## config.mk

```make
export PLATFORM = ihp-sg13g2
export DESIGN_NAME = mem_port_arbiter_flat
export DESIGN_NICKNAME = d
export VERILOG_FILES = /design/src/rtl/mem_port_arbiter_if.sv /design/src/rtl/mem_port_arbiter.sv /design/src/flat_wrapper.sv
export SDC_FILE = /design/constraint.sdc
export NUM_CORES = 1
export LEC_CHECK = 0
export BUFFER_PORTS_ARGS = -buffer_cell sg13g2_buf_1
export CAP_MARGIN = 20
export CORE_MARGIN = 20
export CORE_UTILIZATION = 44
export DETAILED_ROUTE_END_ITERATION = 8
export GPL_TIMING_DRIVEN = 0
export PLACE_DENSITY = 0.76
export SLEW_MARGIN = 30
export SYNTH_ARGS = -nofsm -noshare
export SYNTH_HDL_FRONTEND = slang
export SYNTH_SLANG_ARGS = --single-unit
```

## constraint.sdc

```tcl
create_clock -name clk_i -period 1.3 [get_ports clk_i]
set_clock_uncertainty 0.05 [all_clocks]
set_input_delay 0.13 -clock clk_i [delete_from_list [all_inputs] [get_ports clk_i]]
set_output_delay 0.13 -clock clk_i [all_outputs]
set_load 0.01 [all_outputs]
```

## src/rtl/mem_port_arbiter_if.sv

```systemverilog
// rtl/mem_port_arbiter_if.sv - requester and memory-port signal bundle for mem_port_arbiter
interface mem_port_arbiter_if #(
  parameter int ADDR_W = 32,
  parameter int DATA_W = 32
);
  logic              if_req_i;
  logic [ADDR_W-1:0] if_addr_i;
  logic              if_ready_o;
  logic [DATA_W-1:0] if_rdata_o;
  logic              dm_req_i;
  logic              dm_we_i;
  logic [ADDR_W-1:0] dm_addr_i;
  logic [DATA_W-1:0] dm_wdata_i;
  logic              dm_ready_o;
  logic [DATA_W-1:0] dm_rdata_o;
  logic              mem_req_o;
  logic              mem_we_o;
  logic [ADDR_W-1:0] mem_addr_o;
  logic [DATA_W-1:0] mem_wdata_o;
  logic              mem_ready_i;
  logic [DATA_W-1:0] mem_rdata_i;
  logic              owner_o;
  logic              busy_o;

  modport slave (
    input  if_req_i, if_addr_i, dm_req_i, dm_we_i, dm_addr_i, dm_wdata_i,
           mem_ready_i, mem_rdata_i,
    output if_ready_o, if_rdata_o, dm_ready_o, dm_rdata_o,
           mem_req_o, mem_we_o, mem_addr_o, mem_wdata_o, owner_o, busy_o
  );

  modport master (
    output if_req_i, if_addr_i, dm_req_i, dm_we_i, dm_addr_i, dm_wdata_i,
           mem_ready_i, mem_rdata_i,
    input  if_ready_o, if_rdata_o, dm_ready_o, dm_rdata_o,
           mem_req_o, mem_we_o, mem_addr_o, mem_wdata_o, owner_o, busy_o
  );
endinterface

```

## src/rtl/mem_port_arbiter.sv

```systemverilog
// rtl/mem_port_arbiter.sv - IF/DM arbiter for one shared variable-latency memory port
// Optional IF anti-starvation streak counter enabled by defining ARB_FAIRNESS_EN.
module mem_port_arbiter #(
  parameter int ADDR_W     = 32,
  parameter int DATA_W     = 32,
  parameter int STREAK_MAX = 4
) (
  input logic              clk_i,
  input logic              rst_i,
  mem_port_arbiter_if.slave bus
);

  localparam logic [1:0] ST_IDLE = 2'd0;
  localparam logic [1:0] ST_WAIT = 2'd1;
  localparam logic [1:0] ST_DONE = 2'd2;

  logic [1:0]        state_q, state_d;
  logic              mem_req_q, mem_req_d;
  logic              mem_we_q, mem_we_d;
  logic [ADDR_W-1:0] mem_addr_q, mem_addr_d;
  logic [DATA_W-1:0] mem_wdata_q, mem_wdata_d;
  logic              if_ready_q, if_ready_d;
  logic              dm_ready_q, dm_ready_d;
  logic [DATA_W-1:0] if_rdata_q, if_rdata_d;
  logic [DATA_W-1:0] dm_rdata_q, dm_rdata_d;
  logic              owner_q, owner_d;
  logic              busy_q, busy_d;
  logic              any_req;
  logic              grant_dm;

`ifdef ARB_FAIRNESS_EN
  localparam int STREAK_W = $clog2(STREAK_MAX + 1);
  localparam logic [STREAK_W-1:0] STREAK_TOP = STREAK_W'(STREAK_MAX);

  logic [STREAK_W-1:0] streak_q, streak_d;

  // After STREAK_MAX contested DM wins in a row, the next contest goes to IF.
  assign grant_dm = bus.dm_req_i && !(bus.if_req_i && (streak_q == STREAK_TOP));

  always_comb begin
    streak_d = streak_q;
    if (state_q == ST_IDLE) begin
      if (!bus.if_req_i) begin
        streak_d = '0;
      end else if (grant_dm) begin
        streak_d = (streak_q == STREAK_TOP) ? streak_q : streak_q + 1'b1;
      end else begin
        streak_d = '0;
      end
    end
  end

  always_ff @(posedge clk_i) begin
    if (!rst_i) begin
      streak_q <= '0;
    end else begin
      streak_q <= streak_d;
    end
  end
`else
  assign grant_dm = bus.dm_req_i;
`endif

  assign any_req = bus.if_req_i || bus.dm_req_i;

  always_comb begin
    state_d     = state_q;
    mem_req_d   = mem_req_q;
    mem_we_d    = mem_we_q;
    mem_addr_d  = mem_addr_q;
    mem_wdata_d = mem_wdata_q;
    if_ready_d  = 1'b0;
    dm_ready_d  = 1'b0;
    if_rdata_d  = if_rdata_q;
    dm_rdata_d  = dm_rdata_q;
    owner_d     = owner_q;
    busy_d      = busy_q;
    case (state_q)
      ST_IDLE: begin
        if (any_req) begin
          state_d   = ST_WAIT;
          mem_req_d = 1'b1;
          busy_d    = 1'b1;
          owner_d   = grant_dm;
          if (grant_dm) begin
            mem_we_d    = bus.dm_we_i;
            mem_addr_d  = bus.dm_addr_i;
            mem_wdata_d = bus.dm_wdata_i;
          end else begin
            // Fetches never write; the previous store data is left in place.
            mem_we_d   = 1'b0;
            mem_addr_d = bus.if_addr_i;
          end
        end
      end
      ST_WAIT: begin
        if (bus.mem_ready_i) begin
          state_d   = ST_DONE;
          mem_req_d = 1'b0;
          if (owner_q) begin
            dm_ready_d = 1'b1;
            if (!mem_we_q) begin
              dm_rdata_d = bus.mem_rdata_i;
            end
          end else begin
            if_ready_d = 1'b1;
            if_rdata_d = bus.mem_rdata_i;
          end
        end
      end
      ST_DONE: begin
        state_d = ST_IDLE;
        busy_d  = 1'b0;
      end
      default: begin
        state_d   = ST_IDLE;
        mem_req_d = 1'b0;
        busy_d    = 1'b0;
      end
    endcase
  end

  always_ff @(posedge clk_i) begin
    if (!rst_i) begin
      state_q     <= ST_IDLE;
      mem_req_q   <= 1'b0;
      mem_we_q    <= 1'b0;
      mem_addr_q  <= '0;
      mem_wdata_q <= '0;
      if_ready_q  <= 1'b0;
      dm_ready_q  <= 1'b0;
      if_rdata_q  <= '0;
      dm_rdata_q  <= '0;
      owner_q     <= 1'b0;
      busy_q      <= 1'b0;
    end else begin
      state_q     <= state_d;
      mem_req_q   <= mem_req_d;
      mem_we_q    <= mem_we_d;
      mem_addr_q  <= mem_addr_d;
      mem_wdata_q <= mem_wdata_d;
      if_ready_q  <= if_ready_d;
      dm_ready_q  <= dm_ready_d;
      if_rdata_q  <= if_rdata_d;
      dm_rdata_q  <= dm_rdata_d;
      owner_q     <= owner_d;
      busy_q      <= busy_d;
    end
  end

  assign bus.mem_req_o   = mem_req_q;
  assign bus.mem_we_o    = mem_we_q;
  assign bus.mem_addr_o  = mem_addr_q;
  assign bus.mem_wdata_o = mem_wdata_q;
  assign bus.if_ready_o  = if_ready_q;
  assign bus.dm_ready_o  = dm_ready_q;
  assign bus.if_rdata_o  = if_rdata_q;
  assign bus.dm_rdata_o  = dm_rdata_q;
  assign bus.owner_o     = owner_q;
  assign bus.busy_o      = busy_q;

endmodule

```

## src/flat_wrapper.sv

```systemverilog
// flat-port wrapper written by rule: the top's interface ports become plain ports
module mem_port_arbiter_flat 
#(
  parameter int ADDR_W     = 32,
  parameter int DATA_W     = 32,
  parameter int STREAK_MAX = 4
)
  (clk_i, rst_i, bus_if_req_i, bus_if_addr_i, bus_dm_req_i, bus_dm_we_i, bus_dm_addr_i, bus_dm_wdata_i, bus_mem_ready_i, bus_mem_rdata_i, bus_if_ready_o, bus_if_rdata_o, bus_dm_ready_o, bus_dm_rdata_o, bus_mem_req_o, bus_mem_we_o, bus_mem_addr_o, bus_mem_wdata_o, bus_owner_o, bus_busy_o);
  mem_port_arbiter_if #(.ADDR_W(ADDR_W), .DATA_W(DATA_W)) bus_i ();
  input logic clk_i;
  input logic rst_i;
  input wire logic [$bits(bus_i.if_req_i)-1:0] bus_if_req_i;
  input wire logic [$bits(bus_i.if_addr_i)-1:0] bus_if_addr_i;
  input wire logic [$bits(bus_i.dm_req_i)-1:0] bus_dm_req_i;
  input wire logic [$bits(bus_i.dm_we_i)-1:0] bus_dm_we_i;
  input wire logic [$bits(bus_i.dm_addr_i)-1:0] bus_dm_addr_i;
  input wire logic [$bits(bus_i.dm_wdata_i)-1:0] bus_dm_wdata_i;
  input wire logic [$bits(bus_i.mem_ready_i)-1:0] bus_mem_ready_i;
  input wire logic [$bits(bus_i.mem_rdata_i)-1:0] bus_mem_rdata_i;
  output wire logic [$bits(bus_i.if_ready_o)-1:0] bus_if_ready_o;
  output wire logic [$bits(bus_i.if_rdata_o)-1:0] bus_if_rdata_o;
  output wire logic [$bits(bus_i.dm_ready_o)-1:0] bus_dm_ready_o;
  output wire logic [$bits(bus_i.dm_rdata_o)-1:0] bus_dm_rdata_o;
  output wire logic [$bits(bus_i.mem_req_o)-1:0] bus_mem_req_o;
  output wire logic [$bits(bus_i.mem_we_o)-1:0] bus_mem_we_o;
  output wire logic [$bits(bus_i.mem_addr_o)-1:0] bus_mem_addr_o;
  output wire logic [$bits(bus_i.mem_wdata_o)-1:0] bus_mem_wdata_o;
  output wire logic [$bits(bus_i.owner_o)-1:0] bus_owner_o;
  output wire logic [$bits(bus_i.busy_o)-1:0] bus_busy_o;
  assign bus_i.if_req_i = bus_if_req_i;
  assign bus_i.if_addr_i = bus_if_addr_i;
  assign bus_i.dm_req_i = bus_dm_req_i;
  assign bus_i.dm_we_i = bus_dm_we_i;
  assign bus_i.dm_addr_i = bus_dm_addr_i;
  assign bus_i.dm_wdata_i = bus_dm_wdata_i;
  assign bus_i.mem_ready_i = bus_mem_ready_i;
  assign bus_i.mem_rdata_i = bus_mem_rdata_i;
  assign bus_if_ready_o = bus_i.if_ready_o;
  assign bus_if_rdata_o = bus_i.if_rdata_o;
  assign bus_dm_ready_o = bus_i.dm_ready_o;
  assign bus_dm_rdata_o = bus_i.dm_rdata_o;
  assign bus_mem_req_o = bus_i.mem_req_o;
  assign bus_mem_we_o = bus_i.mem_we_o;
  assign bus_mem_addr_o = bus_i.mem_addr_o;
  assign bus_mem_wdata_o = bus_i.mem_wdata_o;
  assign bus_owner_o = bus_i.owner_o;
  assign bus_busy_o = bus_i.busy_o;
  mem_port_arbiter #(.ADDR_W(ADDR_W), .DATA_W(DATA_W), .STREAK_MAX(STREAK_MAX)) u_core (.clk_i(clk_i), .rst_i(rst_i), .bus(bus_i));
endmodule
```

==> metrics, run 1 <==
GR peak layer Metal2; maximum vdd drop 0.0119 V; setup TNS 0 ps; placed instance area 15,100 um^2; R2R depth 6; Netlist Area Pre-Place 11,800 um^2; compound-cell area share of the yosys netlist 8.07%; gpl congestion 0.647; core area 25,900 um^2; Logic pwr share 9.7%; clock slew at reported path FFs 20 ps; Worst-Skew Late Latency 370 ps; Metal2 global-route usage 27.6%; clk sinks 136; Metal3 Track Usage GR 17.2%; Power Total 12.5 mW; post-synthesis register bit count 136; Iter 0 DRT Violations 391; H-tree depth 5; nets 1,322; CTS Buf Count 49; Post-DP HPWL 25,400 um; Pint 10.2 mW; Initial Utilization 45.5%; Metal4 usage 0.540%; final wirelength 34,500 um; largest net degree at the start of global routing 17; Syn. warnings 1; final slew viol count 0; IO Count 268; failing checks fanout limit; normalized max-slew margin 89.5%; worst reg2reg setup slack 50 ps; reg2reg start u_core.state_q[0]; Mapped Avg Cell Area 19.4 um^2; final hold vios 0; sw power 2.26 mW; count leader, synth dfrbpq_1; WP data arrival 1450 ps; Max Cap Viol 0; # setup viols final 0; r2r endpoint u_core.bus.dm_rdata_o[13]; Die Ht 204 um; largest family of logic cells by synthesized area simple AND/OR/NAND/NOR gates; Net Sw Frac 18.2%; Tapcells 0; Hold Path Sink u_core.bus.mem_addr_o[28]; LEAKAGE 648 nW; CP Capture Type flop; Pre-antenna DRT Iters 5; hold_sp bus_dm_addr_i[28]; mux contribution to synthesized area 14.8%; first-pass GRT wire length 51,400 um; minimum clock period 1250 ps; Worst EP required 1500 ps; Total GRT Usage 11.0%; Pwr Density 697 nW/um^2; Area Growth Syn to Fin 51.7%; Yosys top cell by area dfrbpq_1; CTS Root Cell buf_8; CTS max path bufs 3; Fillers 1,156; die area 41,500 um^2; drt via density 5.38; Crit Path Class in2reg; max-fanout violation count 1; Cells on Worst Hold Path 4; initial antenna violation count 0; CP Launch Type input pin; Die W 204 um; fmax 0.800 GHz; CTS tree built; Row Count 42; post-synthesis simple-gate area fraction 16.0%; outcome complete, but fails checks; vias in the first global route 6,762; Syn Inst Count 609; predominant post-synthesis flop cell dfrbpq_1; drt wl/cell 28.9 um; post-synthesis xor/xnor area fraction 0%; diode count 0; GR Overflow Total 0; Final Hold Slack 22.2 ps; final instance area 17,900 um^2; actual slew at the worst max-slew pin 263 ps; Flop pwr share 48.6%; via count 6,425; sequential fraction of the synthesis area 56.5%; crit share post-route 96.1%; crit-path max FO 8; power share of the clock group 41.7%; post-synth top area share 56.5%; layout cell share with drive strength beyond 1 7.54%; Area contributors post-synth dfrbpq_1, mux2_1, and2_1; remaining antenna violation count after routing 0; PortBufs 265; DRC 0; Post-synth top cells dfrbpq_1, and2_1, mux2_1; worst hold path type in2reg; Unique masters post-synth 24
==> critical path: stages <==
cell	delay, ps
dlygate4sd3_1	360
buf_1	100
nand3b_1	180
nor3_2	150
buf_8	110
buf_8	70
buf_2	150
mux2_1	200
==> flip-flops by register name, summed over array words and instances (netlist names), 2 cells and up <==
register / cells
u_core.bus.dm_rdata_o: 32
u_core.state_q: 2
u_core.bus.mem_wdata_o: 32
u_core.bus.if_rdata_o: 32
u_core.bus.mem_addr_o: 32
==> metrics by stage <==
stage	util, %	setup WS [ps]	cells
finish	69.1	50.1	1194
global route	69.1	-17.0	1194
CTS	68.9	2.19	1191
detailed placement	58.2	-244	1062
global placement	56.7	32.4	1009
floorplan	-	216	744
==> power groups by stage <==
stage,clock network [mW],logic [mW],registers [mW]
after floorplan,0,0.528,6.13
after global placement,0,0.958,6.09
after detailed placement,0,1.02,6.10
after CTS,5.23,1.17,6.06
after global routing,5.44,1.32,6.07
final,5.20,1.21,6.06
==> cell type report <==
type,count,area (um^2),share of cell area (%)
Buffer,59,524,2.93
Clock buffer,49,1500,8.41
Clock inverter,8,43.5,0.243
Inverter,5,27.2,0.152
Multi-Input combinational cell,408,4580,25.6
Sequential cell,136,6660,37.2
Tie cell,136,987,5.52
Timing Repair Buffer,393,3560,19.9
==> worst max-delay path by stage <==
| stage | startpoint | end | slack [ps] | depth (start not counted) |
|---|---|---|---|---|
| 3_5_place_dp | u_core.state_q[1] | u_core.bus.dm_rdata_o[5] | -240 | 5 |
| 3_3_place_gp | u_core.state_q[1] | u_core.bus.dm_rdata_o[5] | 30 | 4 |
| 4_1_cts | u_core.state_q[1] | u_core.bus.mem_wdata_o[21] | 2 | 8 |
| 6_report | bus_mem_ready_i | u_core.bus.dm_rdata_o[13] | 50 | 8 |
| 2_1_floorplan | u_core.state_q[1] | u_core.bus.dm_rdata_o[10] | 220 | 4 |
| 5_1_grt | u_core.state_q[0] | u_core.bus.dm_rdata_o[13] | -20 | 6 |
==> layout by cell type (no fill, tap or decap), drive strengths merged <==
master,n
a21o,1
a21oi,66
a22oi,3
and2,96
buf,430
dfrbpq,136
dlygate4sd3,71
inv,13
mux2,96
nand2,1
nand2b,1
nand3,33
nand3b,1
nor2,7
nor2b,1
nor3,66
o21ai,34
or2,2
tiehi,136
==> what timing repair did <==
action | CTS | global route
pin swaps | 1 | 1
resized for setup | 14 | 9
setup buffers | 1 | 2
hold buffers | 71 | 0
setup endpoints to repair | 87 | 94
endpoints found under the hold margin | 103 | 0
==> logic make-up after synthesis <==
group | Yosys count
AND/OR/NAND/NOR | 208
buffers and inverters | 64
other | 1
flip-flops | 136
multiplexers | 96
AO/OA/AOI/OAI | 104
==> per-layer routing <==
metal / routed length, um / vias to the layer above
Metal2: 17600 / 2969
Metal5: 1 / -
Metal4: 1570 / 2
Metal1: - / 3249
Metal3: 15300 / 205
No activity file was read; power rests on OpenSTA's default activity.
==> run 2: changes to the inputs <==
Clock period 1.3 ns to 1.2 ns, I/O delays scaled along.
==> metrics, run 2 (synthesis gave the netlist of run 1 again) <==
commonest non-fill, non-tap cells in the layout buf_1, tiehi, dfrbpq_1, and2_1, mux2_1; final wirelength 35,600 um; largest net degree at the start of global routing 17; Max Cap Viol 0; PortBufs 265; Metal3 Track Usage GR 17.2%; H-tree depth 5; nets 1,355; Layout Cells excl Fill 1,227; failing checks fanout limit, setup timing; Die Ht 204 um; Worst-Skew Late Latency 370 ps; IO Count 268; via count 6,631; Initial Utilization 45.5%; initial antenna violation count 0; first-pass GRT wire length 52,500 um; CTS max path bufs 3; layout cell share with drive strength beyond 1 9.37%; drt wl/cell 29.0 um; CTS tree built; normalized max-slew margin 90.4%; Fillers 1,103; # setup viols final 1; core area 25,900 um^2; CTS Root Cell buf_8; Row Count 42; Iter 0 DRT Violations 520; Cell Chain, Critical Path or2_2 > buf_1 > buf_2 > buf_8 > buf_1 > buf_4 > nor3_1 > nor3_1; Critical Path Max Stage Delay 200 ps; Pre-antenna DRT Iters 4; vias in the first global route 6,875; worst hold path type in2reg; Total GRT Usage 11.3%; critical path's slowest cell dfrbpq_2; Crit Path Class reg2reg; Worst EP required 1390 ps; gpl congestion 0.647; final hold vios 0; final slew viol count 0; LEAKAGE 624 nW; fmax 0.812 GHz; final setup margin -32.0 ps; Tapcells 0; clk sinks 136; diode count 0; GR Overflow Total 0; commonest non-fill, non-tap cell in the layout buf_1; Area Growth Syn to Fin 56.6%; CP Capture Type flop; Metal4 usage 1.28%; actual slew at the worst max-slew pin 240 ps; outcome complete, but fails checks; Pwr Density 737 nW/um^2; drt via density 5.40; maximum vdd drop 0.0120 V; RSZ-0062 raised after global routing true; Post-DP HPWL 25,400 um; WP data arrival 1420 ps; clock slew at reported path FFs 20 ps; Placed Instances 1,062; crit-path max FO 8; crit share post-route 103%; DRC 0; CTS Buf Count 49; GR peak layer Metal2; max-fanout violation count 1; Metal2 global-route usage 27.8%; minimum clock period 1230 ps; CP Launch Type flop; die area 41,500 um^2; remaining antenna violation count after routing 0; Die W 204 um; setup TNS -32.0 ps
==> run 2: changes by cell type in the layout (fill, tap and decap cells not counted), moves of 4 or more <==
cell and delta:
buf_1 +13, buf_4 +4, buf_8 +6, dlygate4sd3_1 +12
nor3_1 -15, nor3_2 +15
==> run 2: routing by layer <==
metal / routed length [um] / vias up / share of wire (%)
Metal3: 15400 / 218 / 43
Metal2: 18100 / 3079 / 51
Metal4: 2130 / 2 / 6.0
Metal5: 17 / - / 0.048
Metal1: - / 3332 / -
==> run 2: final cells by class <==
type                            instances  area [um^2]  area share, %
Multi-Input combinational cell        408         4700           25.4
Inverter                                5         27.2          0.147
Tie cell                              136          987           5.34
Buffer                                 59          544           2.95
Clock buffer                           49         1500           8.14
Timing Repair Buffer                  426         4010           21.7
Clock inverter                          8         43.5          0.236
Sequential cell                       136         6670           36.1
==> run 2: what timing repair did <==
item	CTS	global route
resized for setup	26	37
setup endpoints to repair	99	107
endpoints found under the hold margin	109	0
setup buffers	19	6
hold buffers	83	0
pin swaps	2	4
==> run 2: final timing paths <==
kind              slack [ps]  cells after the start                         to                startpoint
setup / recovery         -30                      8  u_core.bus.mem_addr_o[27]         u_core.state_q[1]
hold reg to reg          240                      2   u_core.bus.mem_addr_o[7]  u_core.bus.mem_addr_o[7]
setup reg to reg         -30                      8  u_core.bus.mem_addr_o[27]         u_core.state_q[1]
hold / removal            20                      4  u_core.bus.mem_addr_o[13]         bus_if_addr_i[13]
==> run 2: per-stage QoR <==
step           power (mW)  hold WS [ps]  util (%)  area, um^2  setup slack (ps)
2_1_floorplan        7.21           179         -       12800               116
3_3_place_gp         7.63           230      56.7       14700             -67.6
3_5_place_dp         7.71           232      58.2       15100              -344
4_1_cts              13.6        0.0340      70.4       18200              1.98
5_1_grt              14.0          8.33      71.3       18500             -64.5
6_report             13.6          22.4      71.3       18500             -32.0
==> run 2: critical path, delay by kind of cell, from the launching register on <==
family | cells | cell delay [ps]
buffers and inverters | 5 | 470
DFF | 1 | 200
and+or+nand+nor | 3 | 380
==> run 2: where the power goes <==
group          total, mW  internal [mW]  switching [mW]
Sequential          6.57           6.47          0.0910
Clock               5.64           3.97            1.67
Combinational       1.42          0.687           0.734
Total               13.6           11.1            2.49
==> run 3: changes to the inputs <==
Settings changed: ABC_AREA from default to 1, PLACE_DENSITY 0.76 to 0.75.
==> metrics, run 3 <==
outcome complete, but fails checks; failing checks fanout limit; CTS max path bufs 3; Initial Utilization 45.7%; final instance area 19,500 um^2; setup TNS 0 ps; Worst EP required 1390 ps; via count 7,571; clk sinks 136; Tapcells 0; IO Count 268; critical path's most frequent cell buf_4; maximum vdd drop 0.0242 V; placed instance area 15,800 um^2; actual slew at the worst max-slew pin 245 ps; Pre-antenna DRT Iters 5; Crit Path Class in2reg; Iter 0 DRT Violations 466; Worst-Skew Late Latency 370 ps; Die W 208 um; WP data arrival 1340 ps; Total GRT Usage 11.6%; CP Launch Type input pin; crit share post-route 96.3%; max-fanout violation count 1; sequential fraction of the synthesis area 53.4%; Syn. warnings 1; LEAKAGE 658 nW; die area 43,400 um^2; Final Hold Slack 26.5 ps; Max Cap Viol 0; fmax 0.865 GHz; initial antenna violation count 0; Netlist Area Pre-Place 12,500 um^2; largest net degree at the start of global routing 17; PortBufs 264; minimum clock period 1160 ps; layout cell share with drive strength beyond 1 13.3%; first-pass GRT wire length 56,200 um; RSZ-0062 raised after global routing false; gpl congestion 0.617; Mapped Avg Cell Area 14.9 um^2; remaining antenna violation count after routing 0; Row Count 43; CP Capture Type flop; final wirelength 37,600 um; Unique masters post-synth 20; Area Growth Syn to Fin 56.5%; drt via density 5.15; GR Overflow Total 0; H-tree depth 5; Area contributors post-synth dfrbpq_1, nand2_1, inv_1; vias in the first global route 7,793; predominant post-synthesis flop cell dfrbpq_1; CTS Root Cell buf_8; post-synth top area share 53.4%; post-synthesis register bit count 136; core area 27,300 um^2; worst hold path type in2reg; Post-synth top cells nand2_1, dfrbpq_1, inv_1; post-place setup slack -279 ps; CTS tree built; Power Total 14.0 mW; crit-path max FO 8; Critical Path Max Stage Delay 420 ps; count leader, synth nand2_1; Post-DP HPWL 25,800 um; final setup margin 44.0 ps; critical path's slowest cell dlygate4sd3_1; Yosys top cell by area dfrbpq_1; normalized max-slew margin 90.2%; nets 1,598; Cell Chain, Critical Path buf_4 > buf_4 > buf_2 > buf_2 > buf_4 > o21ai_1 > dlygate4sd3_1 > nor2_1 > nor3_2; final hold vios 0; drt wl/cell 25.6 um; # setup viols final 0; final slew viol count 0; DRC 0; commonest non-fill, non-tap cells in the layout buf_1, nand2_1, inv_1, tiehi, dfrbpq_1; Die Ht 208 um; Pwr Density 716 nW/um^2; clock slew at reported path FFs 20 ps; Syn Inst Count 834; CTS Buf Count 49; commonest non-fill, non-tap cell in the layout buf_1; diode count 0
==> run 3: cell count changes after synthesis, sizes merged, moves of 2 or more <==
cell / previous run / this run
o21ai: 34 / 66
nor2b: 1 / 33
nand2: 1 / 165
or2: 2 / 0
a21oi: 66 / 37
nor2: 7 / 133
nand4: 0 / 32
inv: 5 / 133
nand3: 33 / 3
and2: 96 / 0
a22oi: 3 / 0
nor3: 66 / 34
mux2: 96 / 0
==> run 3: critical path: cells and delay by family <==
| kind | cells | cell delay (ps) |
|---|---|---|
| buffers and inverters | 6 | 990 |
| AOI/OAI and AO/OA | 1 | 90 |
| and+or+nand+nor | 2 | 140 |
==> run 3: where the power goes <==
| part | internal (mW) | switching, mW | total (mW) |
|---|---|---|---|
| clock network | 3.97 | 1.66 | 5.62 |
| logic | 0.776 | 0.892 | 1.67 |
| registers | 6.56 | 0.123 | 6.68 |
==> run 3: kinds of logic (layout without fill, tap and decap cells) <==
kind of cell / after synthesis / count (layout) / synth area share, %
and+or+nand+nor: 401 / 401 / 27.5
buffers and inverters: 193 / 694 / 11.5
DFF: 136 / 136 / 53.4
AOI/OAI and AO/OA: 103 / 103 / 7.50
other: 1 / 136 / 0.0582
==> run 3: area by class of cell <==
cell class	count	area [um^2]
clock buffer	49	1500
inverter	133	731
timing repair buffer	444	4450
multi-input combinational	504	4400
fill	1193	7800
tie	136	987
buffer	60	717
sequential	136	6670
clock inverter	8	43.5
==> run 3: what timing repair did <==
item,CTS,global route
endpoints found under the hold margin,107,0
gates resized for setup,24,28
setup endpoints to repair,102,79
pin swaps,1,2
setup buffers,4,1
hold buffers,121,0
==> run 3: worst paths after layout <==
path	from	endpoint	slack, ps	cells past startpoint
worst max-delay path	bus_dm_req_i	u_core.bus.mem_addr_o[25]	40	9
worst min-delay path	bus_if_addr_i[10]	u_core.bus.mem_addr_o[10]	30	5
worst max register to register	u_core.state_q[1]	u_core.bus.mem_addr_o[26]	70	8
worst min register to register	u_core.bus.mem_wdata_o[29]	u_core.bus.mem_wdata_o[29]	230	2
==> run 3: stage by stage <==
stage          utilization, %  cells
2_1_floorplan               -    969
3_3_place_gp             56.3   1233
3_5_place_dp             57.7   1287
4_1_cts                  71.0   1469
5_1_grt                  71.4   1470
6_report                 71.4   1470
==> run 3: routing by layer <==
layer	up-vias	track usage [%]	wire, um
Metal5	-	0	22
Metal4	4	1.54	2700
Metal3	359	17.4	16000
Metal2	3398	29.0	19000
Metal1	3810	-	-
